$ cat config.mk
export PLATFORM = asap7
export DESIGN_NAME = icache_dm
export DESIGN_NICKNAME = d
export VERILOG_FILES = /design/src/rtl/icache_dm.sv
export SDC_FILE = /design/constraint.sdc
export NUM_CORES = 1
export LEC_CHECK = 0
export BUFFER_PORTS_ARGS = -buffer_cell BUFx2_ASAP7_75t_R
export CAP_MARGIN = 20
export CELL_PAD_IN_SITES_DETAIL_PLACEMENT = 2
export CELL_PAD_IN_SITES_GLOBAL_PLACEMENT = 2
export CORE_ASPECT_RATIO = 0.9
export CORE_UTILIZATION = 42
export CORNER = TC
export CTS_CLUSTER_SIZE = 20
export DETAILED_ROUTE_END_ITERATION = 16
export GPL_ROUTABILITY_DRIVEN = 0
export PLACE_DENSITY_LB_ADDON = 0.1
export SLEW_MARGIN = 10
export SYNTH_ARGS = -nofsm -noshare
export SYNTH_HDL_FRONTEND = slang
export SYNTH_SLANG_ARGS = --single-unit
$ cat constraint.sdc
# times in ps, capacitances in fF
create_clock -name clk -period 570 [get_ports clk]
set_input_delay 57 -clock clk [delete_from_list [all_inputs] [get_ports clk]]
set_output_delay 57 -clock clk [all_outputs]
set_load 5 [all_outputs]
$ cat src/rtl/icache_dm.sv
// Direct-mapped read-only instruction cache with 4-word lines and burst refill.
// Hits are combinational; misses stall the fetch until the whole line is filled.
module icache_dm #(
    parameter int WORD_SIZE   = 16,
    parameter int INDEX_BITS  = 3,
    parameter int OFFSET_BITS = 2
) (
    input  logic                 clk,
    input  logic                 reset_n,
    input  logic                 i_readM,
    input  logic [WORD_SIZE-1:0] i_address,
    output logic [WORD_SIZE-1:0] i_data,
    output logic                 i_ready,
    input  logic                 inv,
    output logic                 mem_req,
    output logic [WORD_SIZE-1:0] mem_addr,
    input  logic                 mem_rvalid,
    input  logic [WORD_SIZE-1:0] mem_rdata,
    output logic [15:0]          hit_count,
    output logic [15:0]          miss_count
);
    localparam int TAG_BITS = WORD_SIZE - INDEX_BITS - OFFSET_BITS;
    localparam int LINES    = 1 << INDEX_BITS;
    localparam int WORDS    = LINES << OFFSET_BITS;

    typedef enum logic {IDLE, FILL} state_t;

    state_t                 state;
    logic [LINES-1:0]       valid;
    logic [TAG_BITS-1:0]    tag_mem  [LINES];
    logic [WORD_SIZE-1:0]   data_mem [WORDS];
    logic [OFFSET_BITS-1:0] beat;
    logic                   inv_seen;

    logic [OFFSET_BITS-1:0] offset;
    logic [INDEX_BITS-1:0]  index;
    logic [TAG_BITS-1:0]    tag;
    logic [INDEX_BITS-1:0]  fill_index;
    logic [TAG_BITS-1:0]    fill_tag;
    logic                   hit;
    logic                   fill_beat;
    logic                   fill_last;

    assign offset     = i_address[OFFSET_BITS-1:0];
    assign index      = i_address[OFFSET_BITS+INDEX_BITS-1:OFFSET_BITS];
    assign tag        = i_address[WORD_SIZE-1:OFFSET_BITS+INDEX_BITS];
    assign fill_index = mem_addr[OFFSET_BITS+INDEX_BITS-1:OFFSET_BITS];
    assign fill_tag   = mem_addr[WORD_SIZE-1:OFFSET_BITS+INDEX_BITS];

    // Lookups only count in IDLE, so a line is never reported as hit while it is being written.
    assign hit       = (state == IDLE) && valid[index] && (tag_mem[index] == tag);
    assign fill_beat = mem_req && mem_rvalid;
    assign fill_last = fill_beat && (&beat);

    assign i_ready = !i_readM || hit;
    assign i_data  = hit ? data_mem[{index, offset}] : '0;

    always_ff @(posedge clk) begin
        if (!reset_n) begin
            state      <= IDLE;
            valid      <= '0;
            mem_req    <= 1'b0;
            mem_addr   <= '0;
            beat       <= '0;
            inv_seen   <= 1'b0;
            hit_count  <= '0;
            miss_count <= '0;
        end else begin
            if (i_readM && hit && (hit_count != 16'hFFFF))
                hit_count <= hit_count + 16'd1;

            case (state)
                IDLE: begin
                    if (i_readM && !hit) begin
                        state    <= FILL;
                        mem_req  <= 1'b1;
                        mem_addr <= {i_address[WORD_SIZE-1:OFFSET_BITS], {OFFSET_BITS{1'b0}}};
                        beat     <= '0;
                        inv_seen <= 1'b0;
                        if (miss_count != 16'hFFFF)
                            miss_count <= miss_count + 16'd1;
                    end
                end
                FILL: begin
                    // An invalidate during the burst must keep the incoming line from becoming valid.
                    if (inv)
                        inv_seen <= 1'b1;
                    if (fill_beat) begin
                        beat <= beat + OFFSET_BITS'(1);
                        if (&beat) begin
                            state   <= IDLE;
                            mem_req <= 1'b0;
                        end
                    end
                end
                default: state <= IDLE;
            endcase

            if (inv)
                valid <= '0;
            else if (fill_last && !inv_seen)
                valid[fill_index] <= 1'b1;
        end
    end

    // Storage arrays carry no reset; the valid bits alone qualify their contents.
    always_ff @(posedge clk) begin
        if (fill_beat) begin
            data_mem[{fill_index, beat}] <= mem_rdata;
            if (&beat)
                tag_mem[fill_index] <= fill_tag;
        end
    end
endmodule

==> results of run 1 <==
-- cells by family (layout without fill, tap and decap cells) --
family / after synthesis / in the layout / share of synthesized area [%]
compound gates: 1184 / 1184 / 26.18
buf+inv: 570 / 481 / 7.643
xor+xnor: 6 / 6 / 0.2148
simple gates: 1175 / 1175 / 23.07
other cells: 1 / 2 / 0.009762
flops: 659 / 659 / 42.89
-- path summary, 6_finish.rpt --
check | start | end | slack, ps | depth (start not counted)
hold reg to reg | mem_req | mem_req | 55 | 1
setup / recovery | tag_mem[6][2] | i_data[8] | 31 | 9
setup reg to reg | hit_count[0] | hit_count[13] | 92 | 10
hold / removal | i_address[5] | mem_addr[5] | 10 | 3
-- sequential cells by signal (all words and copies together), names as in the netlist --
register,count
beat,2
data_mem,512
hit_count,16
inv_seen,1
mem_addr,14
mem_req,1
miss_count,16
state,1
tag_mem,88
valid,8
-- critical path, cell delays in order (launching register included) --
cell and delay [ps]:
DFFHQNx1_ASAP7_75t_R 61, NAND2x1_ASAP7_75t_R 12, OA211x2_ASAP7_75t_R 36, OR3x1_ASAP7_75t_R 35, AOI21x1_ASAP7_75t_R 15, OA22x2_ASAP7_75t_R 28
AND5x1_ASAP7_75t_R 43, AND2x2_ASAP7_75t_R 61, AND3x1_ASAP7_75t_R 44, BUFx2_ASAP7_75t_R 29
-- cell usage after synthesis --
library cell,count
OR2x2_ASAP7_75t_R,9
DFFHQNx1_ASAP7_75t_R,659
NAND3x1_ASAP7_75t_R,1
AOI211x1_ASAP7_75t_R,1
AO21x1_ASAP7_75t_R,647
TIELOx1_ASAP7_75t_R,1
AND5x1_ASAP7_75t_R,4
OA21x2_ASAP7_75t_R,182
AO21x2_ASAP7_75t_R,1
BUFx6f_ASAP7_75t_R,1
AO31x2_ASAP7_75t_R,2
OA22x2_ASAP7_75t_R,1
AND2x2_ASAP7_75t_R,138
BUFx2_ASAP7_75t_R,299
XNOR2x2_ASAP7_75t_R,6
BUFx3_ASAP7_75t_R,8
NAND2x1_ASAP7_75t_R,340
INVx2_ASAP7_75t_R,2
AND4x1_ASAP7_75t_R,8
AO33x2_ASAP7_75t_R,8
OR5x1_ASAP7_75t_R,1
OAI21x1_ASAP7_75t_R,77
NOR3x1_ASAP7_75t_R,1
OR3x1_ASAP7_75t_R,111
AOI21x1_ASAP7_75t_R,9
INVx1_ASAP7_75t_R,258
BUFx4_ASAP7_75t_R,2
OA222x2_ASAP7_75t_R,1
OR4x1_ASAP7_75t_R,11
AO32x1_ASAP7_75t_R,2
OA211x2_ASAP7_75t_R,251
NOR2x1_ASAP7_75t_R,482
AOI22x1_ASAP7_75t_R,1
AOI221x1_ASAP7_75t_R,1
AND3x1_ASAP7_75t_R,69
-- per-stage QoR --
| step | power [mW] | hold WS [ps] | setup slack [ps] | cell area, um2 | util, % |
|---|---|---|---|---|---|
| 2_1_floorplan | 1.971 | 50.66 | 123.1 | 448.1 | - |
| 3_3_place_gp | 2.020 | 53.42 | 62.21 | 447.4 | 42.26 |
| 3_5_place_dp | 2.029 | 54.85 | 57.81 | 447.4 | 42.26 |
| 4_1_cts | 2.972 | 1.429 | 29.10 | 461.9 | 43.63 |
| 5_1_grt | 3.030 | 2.154 | 16.68 | 461.9 | 43.63 |
| 6_report | 2.957 | 9.681 | 30.64 | 461.9 | 43.63 |
-- power by group --
part / total [mW] / switching, mW / internal [mW] / leakage, nW
Clock: 0.970 / 0.476 / 0.493 / 20.9
Combinational: 0.400 / 0.199 / 0.200 / 268
Sequential: 1.59 / 0.0648 / 1.52 / 142
-- final cells by class --
class / count / area, um2 / share of cell area (%)
clock buffers: 53 / 13.56 / 2.936
clock inverters: 1 / 0.07290 / 0.01578
inverters: 260 / 11.47 / 2.484
multi-input cells: 2365 / 221.6 / 47.98
flip-flops and latches: 659 / 192.2 / 41.60
well taps: 286 / 8.340 / 1.806
tie cells: 2 / 0.08748 / 0.01894
repair buffers: 167 / 14.58 / 3.157
-- placed cells by master, fill, tap and decap left out, types with 3 or more instances in the layout --
cell | Yosys | final
DFFHQNx1_ASAP7_75t_R | 659 | 659
BUFx3_ASAP7_75t_R | 8 | 37
OA21x2_ASAP7_75t_R | 182 | 182
OAI21x1_ASAP7_75t_R | 77 | 77
AO33x2_ASAP7_75t_R | 8 | 8
INVx3_ASAP7_75t_R | 0 | 3
NAND2x1_ASAP7_75t_R | 340 | 340
INVx1_ASAP7_75t_R | 258 | 255
BUFx10_ASAP7_75t_R | 0 | 5
AND4x1_ASAP7_75t_R | 8 | 8
BUFx2_ASAP7_75t_R | 299 | 116
AND3x1_ASAP7_75t_R | 69 | 69
OR2x2_ASAP7_75t_R | 9 | 9
NOR2x1_ASAP7_75t_R | 482 | 482
BUFx6f_ASAP7_75t_R | 1 | 17
OR3x1_ASAP7_75t_R | 111 | 111
AND2x2_ASAP7_75t_R | 138 | 138
AO21x1_ASAP7_75t_R | 647 | 647
BUFx4f_ASAP7_75t_R | 0 | 3
AOI21x1_ASAP7_75t_R | 9 | 9
XNOR2x2_ASAP7_75t_R | 6 | 6
BUFx16f_ASAP7_75t_R | 0 | 36
INVx2_ASAP7_75t_R | 2 | 3
AND5x1_ASAP7_75t_R | 4 | 4
OA211x2_ASAP7_75t_R | 251 | 251
OR4x1_ASAP7_75t_R | 11 | 11
BUFx8_ASAP7_75t_R | 0 | 6
-- routing by layer --
layer	vias to the layer above	GRT usage, %	share of wire [%]
M1	11730	-	-
M2	18140	28.63	44
M3	1086	24.53	49
M4	149	1.745	5.3
M5	0	1.382	1.5
M6	0	0	0
M7	-	0	0
==> flow_results.org, run 1 <==
** Global routing
- Number of global-route vias before repair :: roughly 30000
- Across every metal layer, demand over resource in global routing totals a little under an eighth.
- Entering global routing, the biggest net connects 83 pins.
- GRT Residual Overflow :: 0
- Global-route wire length before repair :: ~18000 um

** Pwr
- Summed over all cells, the static leakage comes to 431.6 nW.
- Worst IR drop on VDD :: about 2200 uV
- Power per Cell Area :: 6402 mW/mm2

** Setup path
- Worst setup path class :: reg2out
- At the worst endpoint, the arrival time is around 480 ps.
- CP max FO :: 17
- STA puts the critical path data required time at a little over 500 ps.
- STA classifies the critical path startpoint as a flip-flop.
- Critical Path Sink Type :: output pin

** Run status
- The run finished with clean final reports.

** Yosys
- Synthesis produced 3595 cells.
- Cell accounting for the most synthesized area :: DFFHQNx1_ASAP7_75t_R
- A synthesized cell averages ~0.12 um2.
- Number of distinct library cell variants in the gate-level netlist after synthesis :: 35
- The share of the Yosys chip area taken by registers is 42.89%.
- Sorting the synthesized cells by area gives the leading types as DFFHQNx1_ASAP7_75t_R 43%, AO21x1_ASAP7_75t_R 13%, NOR2x1_ASAP7_75t_R 9.4%.
- For this run, the number of Yosys warnings is 1.
- Yosys top cell area share :: a little over two fifths
- Mapped Area :: 448.1 um2
- Synth Register Bits :: around 660

** Clock network
- Clock root cell :: BUFx8_ASAP7_75t_R
- Total number of clock tree sinks :: approximately 660
- For this design, the CTS-stage hold fixing added 12 buffers.
- Clock-pin slew reported for the worst setup and hold paths after clock tree synthesis :: about 17 ps
- Clock latency reported for the late side of the worst-skew pair :: 101 ps
- No sink is reached through more buffers than the 3 on the longest clock path.
- CTS Buf Count :: 39
- Setup bufs post-CTS :: 0
- Post-CTS resize count :: 0
- The H-tree generated during clock tree synthesis spans 2 levels.
- TritonCTS built the clock tree.

** Placed design
- The HPWL after detailed placement is 7438 um.
- Quantity of I/O buffers inserted on ports :: 100
- In this run, placement finished with an instance count of ~3700.

** Routing
- After detailed routing, the M3 layer carries 5815 um of wire.
- After detailed routing, the M4 layer carries 629 um of wire.
- Violation count after the first detailed-routing iteration :: 558
- Drt wl/cell :: 3.124 um
- Using the TritonRoute via totals, the vias-per-cell ratio works out to about 8.2.
- For this block, wires on M2 add up to 5230 um.
- The first detailed-routing pass took 5 iterations.
- Routed via count :: ~31000
- The count of nets left with antenna violations once routing finished came out at 0.
- Detailed-route wire length :: 11850 um
- After detailed routing, the number of remaining DRC violations is 0.

** Die
- Die boundary height :: 32.99 um
- The die covers about 0.0012 mm2.
- For this configuration, the core starts out at a cell density of a little over two fifths.
- The die is 36.43 um wide.
- Pin placement for this block handled between 100 and 150 I/O pins.
- In this run the standard cell core region covers about 0.0011 mm2.
- Number of rows created at floorplan :: between 100 and 150

** Timing
- The hold violation total from the final report came to 0.
- The worst path uses approximately 95% of the clock period.
- Setup violations remaining at the end of the flow were counted as 0.
- Final period demand of the worst path :: 539.4 ps
- At the pin with the least slew margin, the transition time is 269.0 ps.
- Number of pins with negative max-slew slack in the final report :: 0
- Between clock sinks in the finished design, the worst skew comes to 11.79 ps.
- Static timing analysis puts the maximum clock frequency at between 1.5 and 2 GHz.
- Setup repair after global routing missed its margin :: false
- Headroom to the max-slew limit :: between 10% and 20%
- For the final routed database, the setup TNS stands at 0 ps.

** Finish
- Synthesis-to-finish area growth :: 3.085%
- Cells with a size suffix above 1 make up between 20% and 30% of the layout.
- At the end of the flow, the number of nets in the layout was about 3500.
- The layout has 6463 filler cells.
- The number of antenna diodes in the final layout is 0.
- After the flow finishes, the layout carries non-filler instances totaling 3793.

** Job
- Count of max-cap constraint violations :: 0

** Worst hold path
- In this run the worst hold path is classified as in2reg.
Power figures use the tool's default switching activity.
==> run 2: changes to the inputs <==
Settings changed: CORE_ASPECT_RATIO 0.9 to not set.
==> flow_results.org, run 2 (synthesis gave the netlist of run 1 again) <==
** Run status
- Outcome :: complete, no violations

** Setup path
- In this run the critical register-to-register path is captured at miss_count[0].
- R2R depth :: 9 (-1)
- In this run the critical register-to-register path is launched from miss_count[2].
- Critical Path Sink Type :: output pin
- Type of element launching the critical path :: flip-flop
- By startpoint and endpoint, the worst setup path is classified as reg2out.
- The register-to-register path setup slack was 88 ps (-4 ps).
- The arrival time at the worst endpoint was 475 ps (-8 ps).
- The maximum fanout count along the critical path was 17 (unchanged).
- CP endpoint :: i_data[3]
- Crit. Startpoint :: tag_mem[3][2]
- WP data required :: 513 ps (about the same)

** Global routing
- GRT Util Overall :: 11.67% (+0.027 points)
- The total overflow reported by the global router was 0 (unchanged).
- The first-pass GRT wire length was 17610 um (+0.55%).
- Largest net degree at the start of global routing :: 97 (+17%)
- Number of global-route vias before repair :: 30320 (+0.58%)

** Routing
- The iteration-0 DRC count of the detailed router is 676 (+21%).
- Number of iterations in the first detailed-routing pass :: 4 (-1)
- The count of antenna-violating nets left after detailed routing was 0 (unchanged).
- Detailed-route vias per instance :: 8.095 (-1.3%)
- Drt wl/cell :: 3.087 um (-1.2%)
- The count of vias placed by the detailed router came to 31040 (-0.20%).
- DRC violation count after routing :: 0 (unchanged)
- Detailed-route wire length :: 11840 um (-0.10%)

** Timing
- Headroom to the max-slew limit :: 26.88% (+11 points)
- Final Cycle Share :: 93.30% (-1.3 points)
- Least-Margin Pin Slew :: 234.0 ps (-35.08 ps)
- Final period demand of the worst path :: 531.8 ps (-7.559 ps)
- Setup tns final :: 0 ps (unchanged)
- Achievable clock frequency :: 1.880 GHz (+1.4%)
- The final setup skew came to 10.32 ps (-1.473 ps).
- The hold violation total from the final report came to 0 (unchanged).
- Count of endpoints failing setup in the final report :: 0 (unchanged)
- Number of pins with negative max-slew slack in the final report :: 0 (unchanged)
- Setup repair after global routing left no endpoint under its margin.

** Pwr
- Internal power of the cells :: 2.247 mW (+1.4%)
- The switching power share of the total was 25.33% (+0.29 points).
- Clock network fraction of total power :: 33.8% (+1.0 points)
- Power per Cell Area :: 6472 mW/mm2 (+1.1%)
- Worst IR drop on VDD :: 4187 uV (+89%)
- Sequential cell fraction of total power :: 52.8% (-0.9 points)
- The net switching power figure was 762.5 uW (+3.0%).
- Fraction of power consumed by combinational cells :: 13.5% (about the same)
- Leakage power figure :: 434.9 nW (+0.76%)

** Placed design
- The sum of net half-perimeters after detailed placement was 7617 um (+2.4%).
- The number of port buffers is 100 (unchanged).
- The total placed instance area is 449.0 um2 (+0.35%).

** Finish
- In the final layout, the registers with the most flip-flops are data_mem: 512 flops, tag_mem: 88 flops.
- The library cell used most frequently in the layout, excluding fill and tap cells, is DFFHQNx1_ASAP7_75t_R.
- The storage element area came to 192.2 um2 (unchanged).
- In the layout the commonest cells are 659 x DFFHQNx1_ASAP7_75t_R, 647 x AO21x1_ASAP7_75t_R, 482 x NOR2x1_ASAP7_75t_R.
- The number of diodes came to 0 (unchanged).
- Ranked by flip-flop count, first place goes to data_mem.
- The area growth from synthesis to layout is 3.813%.
- Final cell utilization of the core :: 44.02% (+0.39 points)
- Multi-input logic area :: 221.6 um2 (unchanged)
- Number of flip-flops under the largest register name :: 512 (unchanged)
- Final net count :: 3549 (+0.51%)
- Fraction of final layout cells sized beyond drive strength 1 :: 24.11% (+0.58 points)
- Number of filler instances in the final layout :: 6558 (+1.5%)
- The post-route standard cell area excluding fillers came to 465.2 um2 (+0.71%).

** Clock network
- Number of H-tree levels :: 2 (unchanged)
- The number of clock sinks was 659 (unchanged).
- TritonCTS built the clock tree.
- The number of buffers inserted to repair setup after CTS was 0 (unchanged).
- The TritonCTS buffer count was 40 (+2.6%).
- Clock root cell :: BUFx8_ASAP7_75t_R
- # hold bufs at CTS :: 18 (+6)
- Maximum buffer depth of the clock tree :: 3 (unchanged)
- Clock-pin slew reported for the worst setup and hold paths after clock tree synthesis :: 16 ps (about the same)
- Clock latency reported for the late side of the worst-skew pair :: 101 ps (about the same)
- The post-cts sizing count was 0 (unchanged).

** Die
- Die boundary height :: 34.66 um (+5.1%)
- The starting utilization of the core area came to 42.40% (+0.081 points).
- Top-level port count :: 103 (unchanged)
- Placeable core region :: 0.001057 mm2 (-0.19%)
- The area of the die is 0.001201 mm2 (about the same).
- Width of the chip :: 34.66 um (-4.9%)
- The row count is 120 (+5.3%).

** Job
- Count of max-cap constraint violations :: 0 (unchanged)

** Worst hold path
- Class of the worst hold path :: in2reg
-- run 2: changes by cell type in the layout (fill, tap and decap cells not counted), sizes merged --
cell	change
BUF	+25
INV	+2
-- run 2: metal layers --
| layer | vias up | global-route usage [%] | wire, um |
|---|---|---|---|
| M7 | - | 0 | 0 |
| M6 | 0 | 0 | 0 |
| M5 | 0 | 1.732 | 205 |
| M4 | 126 | 1.928 | 693 |
| M3 | 1050 | 24.67 | 5857 |
| M2 | 18090 | 28.18 | 5083 |
| M1 | 11770 | - | - |
-- run 2: stage by stage --
step                      total power [mW]  instances  hold WS (ps)  setup slack, ps
after floorplan                      1.971       3596         50.66            123.1
after global placement               2.024       3753         53.23            63.21
after detailed placement             2.034       3753         53.64            49.41
after CTS                            3.024       3835        0.7474            32.21
after global routing                 3.085       3835         1.310            17.54
final                                3.010       3835         10.91            38.20
-- run 2: final cells by class --
| cell class | count | share of cell area [%] |
|---|---|---|
| inverter | 260 | 2.467 |
| sequential | 659 | 41.31 |
| clock buffer | 61 | 3.106 |
| tie | 2 | 0.01881 |
| multi-input combinational | 2365 | 47.64 |
| clock inverter | 3 | 0.09403 |
| timing repair buffer | 184 | 3.473 |
| tap | 301 | 1.887 |
-- run 2: power by group through the flow --
stage	clock network [mW]	logic (mW)	registers (mW)
floorplan	0	0.347	1.62
global placement	0	0.394	1.63
detailed placement	0	0.401	1.63
CTS	1.03	0.406	1.59
global route	1.07	0.426	1.59
finish	1.02	0.405	1.59
-- run 2: worst min-delay path by stage --
stage	slack, ps	start	depth (start not counted)	to
floorplan	51	valid[6]	1	valid[6]
global placement	53	mem_req	1	mem_req
detailed placement	54	mem_req	1	mem_req
CTS	0.7	i_address[10]	3	mem_addr[10]
global route	1	i_address[6]	3	mem_addr[6]
finish	11	inv	4	valid[5]
-- run 2: critical path, cell delays in order, from the launching register on --
cell and delay (ps):
DFFHQNx1_ASAP7_75t_R 63, NAND2x1_ASAP7_75t_R 12, OA211x2_ASAP7_75t_R 37, OR3x1_ASAP7_75t_R 35, AOI21x1_ASAP7_75t_R 13, OA22x2_ASAP7_75t_R 29
AND5x1_ASAP7_75t_R 43, AND2x2_ASAP7_75t_R 50, AND3x1_ASAP7_75t_R 42, BUFx2_ASAP7_75t_R 29
==> run 3: changes to the inputs <==
Settings changed: CORE_UTILIZATION 42 to 45.
Clock period 570 ps to 630 ps, I/O delays scaled along.
==> flow_results.org, run 3 (synthesis gave the netlist of run 1 again) <==
** Routing
- The DRC violation count after routing was 0 (unchanged).
- Detailed-route vias per instance :: 8.229 (+1.7%)
- M4 WL post-DR :: 777 um (+12%)
- M2 Routed Length :: 4907 um (-3.5%)
- Number of iterations in the first detailed-routing pass :: 4 (unchanged)
- The count of vias placed by the detailed router came to 31210 (+0.54%).
- The count of antenna-violating nets left after detailed routing was 0 (unchanged).
- Detailed-route wire length :: 11760 um (-0.70%)
- The iteration-0 DRC count of the detailed router was 677 (+0.15%).
- Detail Route M3 WL :: 5902 um (+0.77%)
- The routed length per placed instance came to 3.099 um (+0.40%).

** Clock network
- The maximum clock insertion buffer count came to 3 (unchanged).
- The clock insertion delay at the later pin of the skew report came to 97 ps (-4 ps).
- The H-tree depth is 2 (unchanged).
- Setup bufs post-CTS :: 0 (unchanged)
- The TritonCTS buffer count was 40 (unchanged).
- Clock root cell :: BUFx8_ASAP7_75t_R
- The number of clock sinks came to 659 (unchanged).
- Clock-pin slew reported for the worst setup and hold paths after clock tree synthesis :: 15 ps (about the same)
- CTS tree :: done

** Finish
- Final std cells w/o fill :: 3793 (-1.1%)
- Relative to the synthesized area, the layout overhead comes to 3.065%.
- In the final layout, the registers with the most flip-flops are data_mem: 512 flops, tag_mem: 88 flops.
- The library cell used most frequently in the layout, excluding fill and tap cells, is DFFHQNx1_ASAP7_75t_R.
- Most frequent cells in the layout :: 659 x DFFHQNx1_ASAP7_75t_R, 647 x AO21x1_ASAP7_75t_R, 482 x NOR2x1_ASAP7_75t_R
- Number of flip-flops under the largest register name :: 512 (unchanged)
- The number of inserted filler cells in the final layout is 6264 (-4.5%).
- Diode insertion count for antenna repair :: 0 (unchanged)
- Final net count :: 3525 (-0.68%)
- Fraction of final layout cells sized beyond drive strength 1 :: 23.42% (-0.69 points)
- Counting flops per register, the top entry is data_mem.

** Setup path
- The worst setup path is launched from an input pin.
- CP max FO :: 33 (+16)
- The register-to-register path setup slack came to 121 ps (+33 ps).
- Worst setup path class :: in2out
- Largest stage delay on the critical path :: 73 ps (+10 ps)
- Critical Path Sink Type :: output pin
- The worst endpoint required time was 567 ps (+54 ps).
- The arrival time at the worst endpoint is 500 ps (+25 ps).
- Slowest cell on the critical path :: INVx2_ASAP7_75t_R
- Cell chain of the critical path :: BUFx3 > INVx2 > NAND2x1 > AO33x2 > OR3x1 > AND4x1 > AND5x1 > AND2x2 > AND3x1 > BUFx2

** Pwr
- The total power of the final layout is 2.697 mW (-10%).
- The design internal power is 2.018 mW (-10%).
- Leakage power figure :: 429.8 nW (-1.2%)
- The portion of total power attributed to combinational logic is 13.5% (about the same).
- Power per Cell Area :: 5840 mW/mm2 (-9.8%)
- Worst IR drop on VDD :: 2516 uV (-40%)
- The net switching power figure was 678.6 uW (-11%).
- The clock network fraction of design power was 33.2% (-0.6 points).
- Sequential cell fraction of total power :: 53.3% (+0.5 points)
- The switching power share of the total is 25.16% (-0.16 points).

** Die
- The area of the die came to 0.001126 mm2 (-6.3%).
- The top-level port count is 103 (unchanged).
- The width of the chip is 33.55 um (-3.2%).
- Number of rows created at floorplan :: 116 (-3.3%)
- Die boundary height :: 33.55 um (-3.2%)
- Placeable core region :: 986.0 um2 (-6.7%)
- Initial core utilization :: 45.44% (+3.0 points)

** Timing
- Final period demand of the worst path :: approximately 560 ps
- Setup repair after global routing missed its margin :: false
- The normalized max-slew margin is 23.40% (-3.5 points).
- Achievable clock frequency :: between 1.5 and 2 GHz
- Number of pins with negative max-slew slack in the final report :: 0 (unchanged)
- Setup tns final :: 0 ps (unchanged)
- The hold violation total from the final report is 0 (unchanged).
- The transition time of the tightest slew-check pin was 245.1 ps (+11.15 ps).
- The final setup skew came to 10.20 ps (-0.1142 ps).
- After layout, the worst path uses a little under 90% of the clock period.
- Count of endpoints failing setup in the final report :: 0 (unchanged)

** Placed design
- Quantity of I/O buffers inserted on ports :: 100 (unchanged)
- Final HPWL from detailed placement :: 7549 um (-0.90%)
- The instance count after placement with tap cells included was 3726 (-0.72%).

** Global routing
- The maximum number of pins on one net before global-route repair came to 77 (-21%).
- The first-pass GRT wire length came to 17500 um (-0.61%).
- GRT Util Overall :: 12.38% (+0.72 points)
- The via count of the first global-routing pass came to 30320 (+0.0033%).
- GRT Residual Overflow :: 0 (unchanged)

** Job
- The max-cap check violation count was 0 (unchanged).

** Run status
- The flow ran to the end, and the final reports show no timing, DRC or antenna violations.

** Worst hold path
- The min-delay analysis places its worst path in the category in2reg.
[run 3: cell types whose count changed in the layout (fill, tap and decap cells not counted), sizes merged]
cell,change
BUF,-31
CKINVDC,+1
INV,-2
[run 3: area by class of cell]
class,count,area (um2),share of cell area [%]
tie cells,2,0.08748,0.01894
inverters,260,11.47,2.485
repair buffers,160,13.63,2.952
clock buffers,54,13.89,3.009
flip-flops and latches,659,192.2,41.61
clock inverters,2,0.4520,0.09787
well taps,291,8.486,1.837
multi-input cells,2365,221.6,47.99
[run 3: power by group through the flow]
stage / Clock, mW / Sequential, mW / Combinational [mW]
after CTS: 0.904 / 1.44 / 0.363
after detailed placement: 0 / 1.48 / 0.360
final: 0.896 / 1.44 / 0.364
after global placement: 0 / 1.47 / 0.354
after floorplan: 0 / 1.47 / 0.314
after global routing: 0.939 / 1.44 / 0.382
[run 3: per-layer routing]
metal,track usage [%],vias to the layer above,share of wire (%)
M4,2.209,110,6.6
M2,29.58,18190,42
M3,26.63,1198,50
M1,-,11720,-
M6,0,0,0
M5,1.418,0,1.4
M7,0,-,0
[run 3: worst paths after layout]
path,start,to,cells past startpoint
hold reg to reg,mem_req,mem_req,1
setup / recovery,i_address[3],i_data[1],10
setup reg to reg,hit_count[0],hit_count[12],9
hold / removal,i_address[7],mem_addr[7],2
[run 3: per-stage QoR]
step	hold slack, ps	area (um2)	util, %	worst slack [ps]
6_report	8.293	461.8	46.84	66.92
5_1_grt	0.5533	461.8	46.84	50.24
4_1_cts	1.452	461.8	46.84	72.57
3_5_place_dp	53.87	446.7	45.30	73.30
3_3_place_gp	53.18	446.7	45.30	70.80
2_1_floorplan	50.66	448.1	-	171.1
[run 3: repair_timing]
action | CTS | global route
resized for setup | 0 | 0
hold buffers | 11 | 0
hold endpoints to repair | 11 | 0
[run 3: critical path, delay by kind of cell]
kind | cells | cell delay (ps)
AOI/OAI and AO/OA | 1 | 38
buffers and inverters | 3 | 149
and+or+nand+nor | 6 | 224
